File: src/rtl/uart_rx_sample_timer_pkg.sv
`default_nettype none
// ============================================================================
// Module      : uart_rx_pkg
// Description : Shared types and constants for the UART RX sample timer.
// Revision    : 1.0 - initial release
// ============================================================================
package uart_rx_pkg;

    localparam int DEF_PRESCALE_W = 6;
    localparam int DEF_BIT_CNT_W  = 4;

    localparam int MIN_PRESCALE  = 4;
    localparam int MIN_FRAME_LEN = 2;

    typedef enum logic [0:0] {
        IDLE = 1'b0,
        RUN  = 1'b1
    } rx_state_t;

endpackage : uart_rx_pkg
`default_nettype wire

File: src/rtl/uart_rx_sample_timer_majority3.sv
`default_nettype none
// ============================================================================
// Module      : uart_rx_majority3
// Description : Three-sample capture register with majority and disagree
//               decode over the two held samples plus the live input.
// Revision    : 1.0 - initial release
// ============================================================================
module uart_rx_majority3 (
    input  logic CLK,
    input  logic RST,
    input  logic clear,
    input  logic capture,
    input  logic rx_in,
    output logic maj,
    output logic disagree
);

    logic [2:0] r_samples;
    logic [2:0] w_window;

    always_ff @(posedge CLK or negedge RST) begin
        if (!RST) begin
            r_samples <= 3'b000;
        end else if (clear) begin
            r_samples <= 3'b000;
        end else if (capture) begin
            r_samples <= {r_samples[1:0], rx_in};
        end
    end

    // Decoding the live input lets the result be registered on the third capture itself.
    assign w_window = {r_samples[1:0], rx_in};
    assign maj      = (w_window[2] & w_window[1]) |
                      (w_window[2] & w_window[0]) |
                      (w_window[1] & w_window[0]);
    assign disagree = (|w_window) & ~(&w_window);

endmodule : uart_rx_majority3
`default_nettype wire

File: src/rtl/uart_rx_sample_timer.sv
`default_nettype none
// ============================================================================
// Module      : uart_rx_sample_timer
// Description : UART RX timing engine - edge/bit counters, frame control and
//               three-point majority sampling around bit centre.
// Revision    : 1.0 - initial release
// ============================================================================
module uart_rx_sample_timer
    import uart_rx_pkg::*;
#(
    parameter int PRESCALE_W = DEF_PRESCALE_W,
    parameter int BIT_CNT_W  = DEF_BIT_CNT_W
) (
    input  logic                  CLK,
    input  logic                  RST,
    input  logic                  start,
    input  logic                  abort,
    input  logic                  enable,
    input  logic [PRESCALE_W-1:0] prescale,
    input  logic [BIT_CNT_W-1:0]  frame_len,
    input  logic                  rx_in,
    output logic [PRESCALE_W-1:0] edge_cnt,
    output logic [BIT_CNT_W-1:0]  bit_cnt,
    output logic                  busy,
    output logic                  sample_valid,
    output logic                  sampled_bit,
    output logic                  noise_err,
    output logic                  bit_done,
    output logic                  frame_done,
    output logic                  cfg_err
);

    localparam logic [PRESCALE_W-1:0] c_edge_one     = PRESCALE_W'(1);
    localparam logic [BIT_CNT_W-1:0]  c_bit_one      = BIT_CNT_W'(1);
    localparam logic [PRESCALE_W-1:0] c_min_prescale = PRESCALE_W'(MIN_PRESCALE);
    localparam logic [BIT_CNT_W-1:0]  c_min_frame    = BIT_CNT_W'(MIN_FRAME_LEN);

    rx_state_t               r_state;
    rx_state_t               w_state_nxt;
    logic [PRESCALE_W-1:0]   r_edge_cnt,     w_edge_nxt;
    logic [BIT_CNT_W-1:0]    r_bit_cnt,      w_bit_nxt;
    logic [PRESCALE_W-1:0]   r_prescale_q,   w_prescale_nxt;
    logic [BIT_CNT_W-1:0]    r_frame_len_q,  w_frame_len_nxt;
    logic                    r_sample_valid, w_sample_valid_nxt;
    logic                    r_sampled_bit,  w_sampled_bit_nxt;
    logic                    r_noise_err,    w_noise_err_nxt;
    logic                    r_bit_done,     w_bit_done_nxt;
    logic                    r_frame_done,   w_frame_done_nxt;
    logic                    r_cfg_err,      w_cfg_err_nxt;

    logic [PRESCALE_W-1:0]   w_half;
    logic                    w_in_window;
    logic                    w_third;
    logic                    w_last_edge;
    logic                    w_last_bit;
    logic                    w_cfg_legal;
    logic                    w_capture;
    logic                    w_sample_clear;
    logic                    w_maj;
    logic                    w_disagree;

    assign w_half      = r_prescale_q >> 1;
    assign w_third     = (r_edge_cnt == (w_half + c_edge_one));
    assign w_in_window = (r_edge_cnt == (w_half - c_edge_one)) ||
                         (r_edge_cnt == w_half) || w_third;
    assign w_last_edge = (r_edge_cnt == (r_prescale_q - c_edge_one));
    assign w_last_bit  = (r_bit_cnt == (r_frame_len_q - c_bit_one));
    assign w_cfg_legal = (prescale >= c_min_prescale) && (frame_len >= c_min_frame);
    assign w_capture   = (r_state == RUN) && enable && !abort && w_in_window;

    uart_rx_majority3 u_majority3 (
        .CLK      (CLK),
        .RST      (RST),
        .clear    (w_sample_clear),
        .capture  (w_capture),
        .rx_in    (rx_in),
        .maj      (w_maj),
        .disagree (w_disagree)
    );

    always_ff @(posedge CLK or negedge RST) begin
        if (!RST) begin
            r_state <= IDLE;
        end else begin
            r_state <= w_state_nxt;
        end
    end

    always_comb begin
        w_state_nxt        = r_state;
        w_edge_nxt         = r_edge_cnt;
        w_bit_nxt          = r_bit_cnt;
        w_prescale_nxt     = r_prescale_q;
        w_frame_len_nxt    = r_frame_len_q;
        w_sample_valid_nxt = 1'b0;
        w_sampled_bit_nxt  = r_sampled_bit;
        w_noise_err_nxt    = r_noise_err;
        w_bit_done_nxt     = 1'b0;
        w_frame_done_nxt   = 1'b0;
        w_cfg_err_nxt      = r_cfg_err;
        w_sample_clear     = 1'b0;

        if (abort) begin
            w_state_nxt    = IDLE;
            w_edge_nxt     = '0;
            w_bit_nxt      = '0;
            w_sample_clear = 1'b1;
        end else begin
            case (r_state)
                IDLE: begin
                    w_edge_nxt = '0;
                    w_bit_nxt  = '0;
                    if (start) begin
                        if (w_cfg_legal) begin
                            w_state_nxt     = RUN;
                            w_prescale_nxt  = prescale;
                            w_frame_len_nxt = frame_len;
                            w_noise_err_nxt = 1'b0;
                            w_cfg_err_nxt   = 1'b0;
                            w_sample_clear  = 1'b1;
                        end else begin
                            w_cfg_err_nxt = 1'b1;
                        end
                    end
                end
                RUN: begin
                    // enable low leaves every counter and strobe at its default hold
                    if (enable) begin
                        if (w_third) begin
                            w_sample_valid_nxt = 1'b1;
                            w_sampled_bit_nxt  = w_maj;
                            if (w_disagree) begin
                                w_noise_err_nxt = 1'b1;
                            end
                        end
                        if (w_last_edge) begin
                            w_edge_nxt     = '0;
                            w_bit_done_nxt = 1'b1;
                            if (w_last_bit) begin
                                w_frame_done_nxt = 1'b1;
                                w_bit_nxt        = '0;
                                w_state_nxt      = IDLE;
                            end else begin
                                w_bit_nxt = r_bit_cnt + c_bit_one;
                            end
                        end else begin
                            w_edge_nxt = r_edge_cnt + c_edge_one;
                        end
                    end
                end
                default: begin
                    w_state_nxt = IDLE;
                    w_edge_nxt  = '0;
                    w_bit_nxt   = '0;
                end
            endcase
        end
    end

    always_ff @(posedge CLK or negedge RST) begin
        if (!RST) begin
            r_edge_cnt     <= '0;
            r_bit_cnt      <= '0;
            r_prescale_q   <= '0;
            r_frame_len_q  <= '0;
            r_sample_valid <= 1'b0;
            r_sampled_bit  <= 1'b0;
            r_noise_err    <= 1'b0;
            r_bit_done     <= 1'b0;
            r_frame_done   <= 1'b0;
            r_cfg_err      <= 1'b0;
        end else begin
            r_edge_cnt     <= w_edge_nxt;
            r_bit_cnt      <= w_bit_nxt;
            r_prescale_q   <= w_prescale_nxt;
            r_frame_len_q  <= w_frame_len_nxt;
            r_sample_valid <= w_sample_valid_nxt;
            r_sampled_bit  <= w_sampled_bit_nxt;
            r_noise_err    <= w_noise_err_nxt;
            r_bit_done     <= w_bit_done_nxt;
            r_frame_done   <= w_frame_done_nxt;
            r_cfg_err      <= w_cfg_err_nxt;
        end
    end

    assign edge_cnt     = r_edge_cnt;
    assign bit_cnt      = r_bit_cnt;
    assign busy         = (r_state == RUN);
    assign sample_valid = r_sample_valid;
    assign sampled_bit  = r_sampled_bit;
    assign noise_err    = r_noise_err;
    assign bit_done     = r_bit_done;
    assign frame_done   = r_frame_done;
    assign cfg_err      = r_cfg_err;

endmodule : uart_rx_sample_timer
`default_nettype wire

File: config.mk
export PLATFORM = asap7
export DESIGN_NAME = uart_rx_sample_timer
export DESIGN_NICKNAME = d
export VERILOG_FILES = /design/src/rtl/uart_rx_sample_timer_pkg.sv /design/src/rtl/uart_rx_sample_timer_majority3.sv /design/src/rtl/uart_rx_sample_timer.sv
export SDC_FILE = /design/constraint.sdc
export NUM_CORES = 1
export LEC_CHECK = 0
export ABC_AREA = 0
export ABC_CLOCK_PERIOD_IN_PS = 250
export BUFFER_PORTS_ARGS = -buffer_cell BUFx2_ASAP7_75t_R
export CORE_ASPECT_RATIO = 0.9
export CORE_MARGIN = 0.5
export CORE_UTILIZATION = 59
export CORNER = BC
export CTS_BUF_LIST = BUFx2_ASAP7_75t_R
export CTS_CLUSTER_DIAMETER = 8
export DETAILED_ROUTE_END_ITERATION = 10
export GPL_TIMING_DRIVEN = 0
export PLACE_DENSITY = 0.92
export SYNTH_ARGS = -nofsm -noshare
export SYNTH_HDL_FRONTEND = slang
export SYNTH_SLANG_ARGS = --single-unit
File: constraint.sdc
# times in ps, capacitances in fF
create_clock -name CLK -period 250 [get_ports CLK]
set_input_delay 37.5 -clock CLK [delete_from_list [all_inputs] [get_ports CLK]]
set_output_delay 37.5 -clock CLK [all_outputs]
set_load 2 [all_outputs]
==> results of run 1 <==
per-layer routing:
| metal | up-vias | wire length (µm) |
|---|---|---|
| M3 | 137 | 267 |
| M6 | 0 | 0 |
| M5 | 0 | 14 |
| M4 | 18 | 53 |
| M7 | - | 0 |
| M1 | 861 | - |
| M2 | 1167 | 191 |
kinds of logic (layout without fill, tap and decap cells):
kind of cell,Yosys count,after routing,share of synthesized area (%)
XOR/XNOR,21,21,11.34
AO/OA/AOI/OAI,51,51,17.63
adder cells (fa/ha/maj),1,1,0.4323
AND/OR/NAND/NOR,79,79,24.98
other,1,29,0.1441
flip-flops,29,29,36.22
buffers and inverters,46,85,9.270
state kept, by name, summed over array words and instances (netlist names):
signal / flops
sample_valid: 1
bit_done: 1
busy: 1
r_prescale_q: 6
sampled_bit: 1
r_frame_len_q: 4
frame_done: 1
bit_cnt: 4
noise_err: 1
edge_cnt: 6
u_majority3.r_samples: 2
cfg_err: 1
worst min path at each step:
stage,start,end,slack (ps),cells past startpoint
2_1_floorplan,RST,bit_cnt[0]$_DFFE_PN0P_,21,0
3_3_place_gp,cfg_err$_DFFE_PN0P_,cfg_err$_DFFE_PN0P_,40,1
3_5_place_dp,cfg_err$_DFFE_PN0P_,cfg_err$_DFFE_PN0P_,40,1
4_1_cts,frame_len[0],r_frame_len_q[0]$_DFFE_PN0P_,10,2
5_1_grt,frame_len[0],r_frame_len_q[0]$_DFFE_PN0P_,8,2
6_report,prescale[0],r_prescale_q[0]$_DFFE_PN0P_,11,2
layout make-up:
class	instances	share of cell area, %
Multi-Input combinational cell	152	46.00
Tap cell	50	4.063
Clock buffer	5	1.016
Buffer	12	3.657
Tie cell	29	3.535
Timing Repair Buffer	32	6.501
Sequential cell	29	30.64
Inverter	34	4.185
Clock inverter	2	0.4063
per-stage QoR:
step	util (%)	setup WS, ps
CTS	70.82	6.574
global placement	69.81	12.75
finish	70.82	4.649
global route	70.82	1.184
floorplan	-	19.99
detailed placement	69.81	11.63
power breakdown:
part | switching, W | internal [W]
Clock | 0.0000633 | 0.0000308
Combinational | 0.000258 | 0.000284
Sequential | 0.0000447 | 0.000194
placed cells by master, fill, tap and decap left out, drive strengths merged, types with 6 or more instances in the layout:
master / Yosys / layout
DFFASRHQN: 29 / 29
BUF: 12 / 49
AND3: 15 / 15
XNOR2: 15 / 15
XOR2: 6 / 6
OR3: 16 / 16
OA21: 10 / 10
INV: 34 / 36
NOR2: 16 / 16
TIEHI: 1 / 29
OA211: 9 / 9
AO21: 21 / 21
NAND2: 7 / 7
AND2: 7 / 7
==> results.yml, run 1 <==
power:
  power.total_w: 0.0008759
  leakagePower_nw: 19.74
  peakVddDrop_mv: 6.160
  power.density_mw_per_mm2: 24410
setup_path:
  r2r-start: "r_prescale_q[1]$_DFFE_PN0P_"
  path_cells: "BUFx6f, OR4x2, XNOR2x1, AND3x1, OA211x2, OR3x2, NAND2x1, OA211x2"
  critPathLaunchType: "flip-flop"
  critPathLaunch: "r_prescale_q[1]$_DFFE_PN0P_"
  slowest_delay_ps: 53
  cp_slowest_cell: "DFFASRHQNx1"
  crit_top_cell: "OA211x2"
  r2r_slack_ps: 5
  cp_max_fo: 10
  cp_data_arrival_time_ps: 269
  r2r_cells: 8
  timing.rr.end: "u_majority3.r_samples[1]$_DFFE_PN0P_"
  cp_top_family: "simple AND/OR/NAND/NOR gates"
  critical_path_class: "flip-flop to flip-flop"
  path_buf_inv: 1
  cp-end-kind: "flip-flop"
  cp-endpoint: "u_majority3.r_samples[1]$_DFFE_PN0P_"
  critical_path_required_ps: 274
  cp_num_cells: 8
detailed_routing:
  antenna_left: 0
  routed_wirelength_um: 527
  drc: 0
  vias: 2183
  vias_per_cell: 6.328
  wl_per_cell_um: 1.528
  drtPass1Iterations: 4
  drt_first_iter_violations: 42
sta:
  fin_crit_ps: 245.4
  timing.hold.ws_ps: 10.90
  timing.final.crit_share_pct: 98.14
  report.final.slew_viol_count: 0
  relSlewSlack_pct: 71.57
  max_freq_ghz: 4.076
  worst_pin_slew_ps: 90.97
  finalHoldViolations: 0
  setup_tns_ps: 0
  clock_skew_ps: 3.481
  rsz0062_at_grt: "no"
  finalSetupViolCount: 0
place:
  hpwl_um: 413.3
  place_congestion: 0.4947
  port_buffers: 32
  placed_cells: 338
  placed_area_um2: 35.37
layout:
  fin_cells: 345
  stdcell_area_um2: 35.88
  drive_gt1_share_pct: 35.93
  multi_input_area_um2: 16.50
  antennaDiodeCount: 0
  seqCellArea_um2: 10.99
  final_nets: 311
  fillers: 282
  area_growth_syn_to_layout_pct: 18.20
logic_synthesis:
  syn_avg_cell_area_um2: 0.1331
  ys_top_cells_by_area: "DFFASRHQNx1 36%, AO21x1 5.8%, XNOR2x2 5.3%"
  synth_cell_types: 35
  synthArstFlopShare_pct: 100.0
  yosysMostFrequentCell: "INVx1"
  synth_cells: 228
  yosysWarnings: 1
  post-synth-top-area-fraction_pct: 36.22
  ys.flop_type: "DFFASRHQNx1"
  ys_top_cells_by_count: "33 x INVx1, 29 x DFFASRHQNx1, 20 x AO21x1"
  seq_area_frac_synth_pct: 36.22
  synth_seq_cells: 29
  yosysTopAreaCell: "DFFASRHQNx1"
  syn_area_um2: 30.36
global_routing:
  grt_use_total_pct: 10.33
  grt_pass1_wl_um: 865
  grt_max_degree: 30
  gr-usage-m3_pct: 21.66
  grtUsagem4_pct: 2.338
  grt_util_m2_pct: 22.87
  grt_pass1_vias: 1985
  busiest_layer: "M2"
  grt_overflow: 0
floorplanning:
  start_util_pct: 59.91
  row_count: 25
  die_h_um: 7.804
  io_pins: 33
  die-area_um2: 66.80
  core_um2: 50.67
  die_w_um: 8.560
clocking:
  path_clk_slew_ps: 21
  clk_latency_ps: 37
  cts_tree: "built"
  numCtsBuffers: 5
  clock-sinks: 29
  clockBufferDepth: 2
  htree_levels: 2
  postCtsHoldBufs: 0
  cts_resized: 0
  cts_setup_buffers: 0
  root_buffer: "BUFx2"
job:
  maxCapViolCount: 0
status:
  status: "finished clean"
worst_hold_path:
  hold_path.class: "input pin to flip-flop"
Note: power is estimated with default switching activity, not from simulation.
==> run 2: changes to the inputs <==
--- a/config.mk
+++ b/config.mk
@@ -14,5 +14,4 @@
 export CORNER = BC
 export CTS_BUF_LIST = BUFx2_ASAP7_75t_R
-export CTS_CLUSTER_DIAMETER = 8
 export DETAILED_ROUTE_END_ITERATION = 10
 export GPL_TIMING_DRIVEN = 0
==> constraint.sdc (replaced) <==
# times in ps, capacitances in fF
create_clock -name CLK -period 250 [get_ports CLK]
set_input_delay 25 -clock CLK [delete_from_list [all_inputs] [get_ports CLK]]
set_output_delay 25 -clock CLK [all_outputs]
set_load 2 [all_outputs]
==> run 2 against run 1 <==
Against the previous run:
- utilization up 1.6 points
- sequential power about the same
- largest cell class unchanged
- register-to-register slack about the same
- routed wire length up 3.0%
- setup slack worse by 0.80 ps
- final cell count up 3.2%
- non-clock buffer count up 11
- power up 0.68%
==> results.yml, run 2 (synthesis results as in run 1) <==
floorplanning:
  die-area_um2: 66.80
  io_pins: 33
  row_count: 25
  start_util_pct: 59.91
  core_um2: 50.67
  die_w_um: 8.560
  die_h_um: 7.804
place:
  port_buffers: 32
  post-place-ws_ps: 11.63
  hpwl_um: 413.3
  place_congestion: 0.4947
clocking:
  numCtsBuffers: 5
  path_clk_slew_ps: 22
  cts_setup_buffers: 0
  htree_levels: 2
  cts_tree: "built"
  root_buffer: "BUFx2"
  clock-sinks: 29
  cts_resized: 0
  clk_latency_ps: 38
  clockBufferDepth: 2
setup_path:
  cp_data_arrival_time_ps: 270
  cp_max_fo: 10
  critPathLaunchType: "flip-flop"
  cp-end-kind: "flip-flop"
  critical_path_class: "flip-flop to flip-flop"
  critical_path_required_ps: 274
power:
  power.density_mw_per_mm2: 24040
  comb_power_share_pct: 62.1
  p_clk_share_pct: 10.8
  peakVddDrop_mv: 6.209
  p_switching_w: 0.0003695
  p_int_w: 0.0005123
  power_frac_seq_pct: 27.2
  swShare_pct: 41.90
  leakagePower_nw: 20.21
sta:
  relSlewSlack_pct: 71.64
  clock_skew_ps: 3.420
  finalSetupViolCount: 0
  report.final.slew_viol_count: 0
  fin_crit_ps: 246.2
  worst_slack_ps: 3.847
  max_freq_ghz: 4.063
  timing.final.crit_share_pct: 98.46
  rsz0062_at_grt: "no"
  worst_pin_slew_ps: 90.77
  setup_tns_ps: 0
  finalHoldViolations: 0
layout:
  drive_gt1_share_pct: 38.24
  final_cell_mix: "54 x BUFx2, 33 x INVx1, 29 x DFFASRHQNx1, 29 x TIEHIx1, 20 x AO21x1"
  fillers: 269
  final_nets: 322
  antennaDiodeCount: 0
  area_growth_syn_to_layout_pct: 20.84
  final_common_cell: "BUFx2"
job:
  maxCapViolCount: 0
global_routing:
  grt_use_total_pct: 10.57
  grt_max_degree: 30
  grt_overflow: 0
  grt_pass1_wl_um: 883
  grt_pass1_vias: 2006
detailed_routing:
  drtPass1Iterations: 3
  vias_per_cell: 6.357
  routed_wirelength_um: 543
  drt_first_iter_violations: 43
  wl_per_cell_um: 1.525
  drc: 0
  vias: 2263
  antenna_left: 0
status:
  status: "finished clean"
worst_hold_path:
  hold_path.class: "input pin to flip-flop"
## run 2: stage by stage
stage	instance area, µm²	hold slack, ps	cells	utilization [%]	power (W)
6_report	36.68	8.367	356	72.40	0.0008819
5_1_grt	36.68	7.907	356	72.40	0.0009079
4_1_cts	36.54	0.3808	354	72.12	0.0008779
3_5_place_dp	35.37	40.00	338	69.81	0.0007825
3_3_place_gp	35.37	39.90	338	69.81	0.0007764
2_1_floorplan	31.58	8.097	256	-	0.0007209
## run 2: final cells by class
| class | instances | area (µm²) | area share, % |
|---|---|---|---|
| multi-input combinational | 152 | 16.50 | 44.99 |
| inverter | 34 | 1.502 | 4.094 |
| buffer | 12 | 1.312 | 3.577 |
| clock buffer | 5 | 0.3645 | 0.9936 |
| clock inverter | 2 | 0.1458 | 0.3975 |
| tie | 29 | 1.268 | 3.458 |
| tap | 50 | 1.458 | 3.975 |
| sequential | 29 | 10.99 | 29.97 |
| timing repair buffer | 43 | 3.135 | 8.545 |
## run 2: worst max-delay path: stages (launching register included)
cell	delay [ps]
DFFASRHQNx1	53
BUFx6f	22
OR4x2	35
XNOR2x1	18
AND3x1	15
OA211x2	25
OR3x2	31
NAND2x1	9
OA211x2	21
## run 2: power by group through the flow
stage	logic (W)	registers, W	clock network (W)
global placement	0.000533	0.000243	0
global route	0.000564	0.000243	0.000101
CTS	0.000544	0.000239	0.0000947
detailed placement	0.000539	0.000244	0
finish	0.000547	0.000240	0.0000950
floorplan	0.000482	0.000238	0
## run 2: layer usage
layer | global-route usage [%] | up-vias | wire length, µm
M5 | 3.421 | 0 | 13
M1 | - | 883 | -
M6 | 0 | 0 | 0
M3 | 22.55 | 134 | 280
M2 | 22.69 | 1228 | 197
M7 | 0 | - | 0
M4 | 2.638 | 18 | 52
## run 2: final timing paths
| check | startpoint | endpoint | slack [ps] | depth (start not counted) |
|---|---|---|---|---|
| worst min-delay path | start | u_majority3.r_samples[0]$_DFFE_PN0P_ | 8 | 3 |
| min in group asynchronous | RST | r_frame_len_q[1]$_DFFE_PN0P_ | 11 | 2 |
| worst min register to register | cfg_err$_DFFE_PN0P_ | cfg_err$_DFFE_PN0P_ | 41 | 1 |
| worst max-delay path | r_prescale_q[1]$_DFFE_PN0P_ | u_majority3.r_samples[1]$_DFFE_PN0P_ | 4 | 8 |
| max in group asynchronous | RST | sample_valid$_DFF_PN0_ | 219 | 2 |
| worst max register to register | r_prescale_q[1]$_DFFE_PN0P_ | u_majority3.r_samples[1]$_DFFE_PN0P_ | 4 | 8 |
## run 2: what timing repair did
action,in CTS,in global routing
endpoints found under the setup margin,0,0
hold buffers,9,2
hold endpoints to repair,9,4
==> run 3: changes to the inputs <==
ABC_AREA = not set   (was 0)
BUFFER_PORTS_ARGS = -buffer_cell BUFx3_ASAP7_75t_R   (was -buffer_cell BUFx2_ASAP7_75t_R)
RECOVER_POWER = 25   (was not set)
==> run 3 against run 2 <==
Against the previous run:
- utilization rose by 0.89 points
- final cell count did not move
- clock skew fell by 0.64 ps
- cell area rose by 1.2%
- die area did not move
- non-clock buffer count rose by 1
- first-iteration DRC count rose by 21%
- setup slack improved by 6.0 ps
- power rose by 0.15%
- critical path type unchanged
- critical endpoint is now bit_cnt[3]$_DFFE_PN0P_
- highest routed layer unchanged
==> results.yml, run 3 (synthesis results as in run 1) <==
clocking:
  cts_resized: 0
  clock-sinks: 29
  path_clk_slew_ps: 20
  clockBufferDepth: 2
  root_buffer: "BUFx2"
  cts_tree: "built"
  clk_latency_ps: 36
  htree_levels: 2
  numCtsBuffers: 5
setup_path:
  cp_slowest_cell: "DFFASRHQNx1"
  critical_path_required_ps: 273
  path_cells: "BUFx6f, AND4x2, XNOR2x2, OA211x2, AO21x2, NOR2x2, AND5x1, OA21x2"
  cp_top_family: "simple AND/OR/NAND/NOR gates"
  slowest_delay_ps: 47
  cp_max_fo: 10
  cp_data_arrival_time_ps: 264
  path_buf_inv: 1
  cp-end-kind: "flip-flop"
  critPathLaunchType: "flip-flop"
  critical_path_class: "flip-flop to flip-flop"
sta:
  report.final.slew_viol_count: 0
  timing.final.crit_share_pct: 96.08
  finalHoldViolations: 0
  worst_pin_slew_ps: 90.53
  relSlewSlack_pct: 71.71
  clock_skew_ps: 2.780
  finalSetupViolCount: 0
  rsz0062_at_grt: "no"
  fin_crit_ps: 240.2
  setup_tns_ps: 0
  max_freq_ghz: 4.163
detailed_routing:
  vias: 2275
  drc: 0
  wl_m3_um: 272
  antenna_left: 0
  routed_wirelength_um: 537
  drt_first_iter_violations: 52
  vias_per_cell: 6.390
  drtPass1Iterations: 3
  wl_m4_um: 60
  wl_per_cell_um: 1.508
  wl_m2_um: 188
power:
  power.density_mw_per_mm2: 23780
  p_int_w: 0.0005197
  leakagePower_nw: 21.08
  swShare_pct: 41.16
  power_frac_seq_pct: 27.1
  comb_power_share_pct: 63.2
  p_switching_w: 0.0003635
  peakVddDrop_mv: 5.773
  p_clk_share_pct: 9.7
job:
  maxCapViolCount: 0
layout:
  fin_util_pct: 73.30
  final_common_cell: "INVx1"
  area_growth_syn_to_layout_pct: 22.33
  antennaDiodeCount: 0
  drive_gt1_share_pct: 38.24
  final_nets: 323
  final_cell_mix: "33 x INVx1, 32 x BUFx3, 29 x DFFASRHQNx1, 29 x TIEHIx1, 23 x BUFx2"
status:
  status: "finished clean"
floorplanning:
  row_count: 25
  die_w_um: 8.560
  io_pins: 33
  die_h_um: 7.804
  start_util_pct: 59.91
  core_um2: 50.67
  die-area_um2: 66.80
global_routing:
  grt_use_total_pct: 10.45
  grt_max_degree: 30
  grt_overflow: 0
  grt_pass1_vias: 2038
  grt_pass1_wl_um: 885
place:
  port_buffers: 32
  place_congestion: 0.5147
  hpwl_um: 416.2
worst_hold_path:
  hold_path.class: "input pin to flip-flop"
==> run 3: metrics by stage <==
step	hold WS [ps]	cell area [µm²]	setup slack, ps	total power (W)	instances
after floorplan	8.097	31.58	19.99	0.0007209	256
after detailed placement	33.27	35.84	9.945	0.0007898	338
after CTS	5.017	37.06	5.562	0.0008778	355
final	7.153	37.14	9.802	0.0008832	356
after global routing	5.960	37.14	4.983	0.0009092	356
after global placement	33.15	35.84	12.34	0.0007829	338
==> run 3: power groups by stage <==
stage / Sequential (W) / Combinational, W / Clock (W)
4_1_cts: 0.000241 / 0.000550 / 0.0000867
3_5_place_dp: 0.000245 / 0.000545 / 0
2_1_floorplan: 0.000238 / 0.000482 / 0
6_report: 0.000239 / 0.000558 / 0.0000859
3_3_place_gp: 0.000243 / 0.000539 / 0
5_1_grt: 0.000241 / 0.000577 / 0.0000911
==> run 3: final cells by class <==
class	count	area (µm²)
inverter	34	1.502
buffer	12	1.312
clock inverter	1	0.05832
multi-input combinational	152	16.50
timing repair buffer	44	3.674
fill	255	13.53
sequential	29	10.99
tap	50	1.458
tie	29	1.268
clock buffer	5	0.3645
==> run 3: what timing repair did <==
item | CTS | global route
setup buffers | 0 | 1
hold buffers | 11 | 0
hold endpoints to repair | 39 | 0
setup endpoints to repair | 0 | 1
==> run 3: worst min-delay path, stage by stage <==
cell,delay (ps)
BUFx3,12
AOI21x1,7
OA21x2,12
==> run 3: layer usage <==
layer | track usage, % | up-vias | part of all wire, %
M4 | 2.878 | 20 | 11
M5 | 3.488 | 0 | 2.8
M1 | - | 882 | -
M2 | 23.07 | 1217 | 35
M3 | 21.47 | 156 | 51
M6 | 0 | 0 | 0
M7 | 0 | - | 0
==> run 3: path summary, 6_finish.rpt <==
path / start / to / slack, ps / cells past startpoint
min: abort / u_majority3.r_samples[0]$_DFFE_PN0P_ / 7 / 3
max in group asynchronous: RST / sample_valid$_DFF_PN0_ / 218 / 2
max: r_prescale_q[2]$_DFFE_PN0P_ / bit_cnt[3]$_DFFE_PN0P_ / 10 / 8
max reg2reg: r_prescale_q[2]$_DFFE_PN0P_ / bit_cnt[3]$_DFFE_PN0P_ / 10 / 8
min in group asynchronous: RST / r_frame_len_q[0]$_DFFE_PN0P_ / 13 / 2
min reg2reg: cfg_err$_DFFE_PN0P_ / cfg_err$_DFFE_PN0P_ / 40 / 1
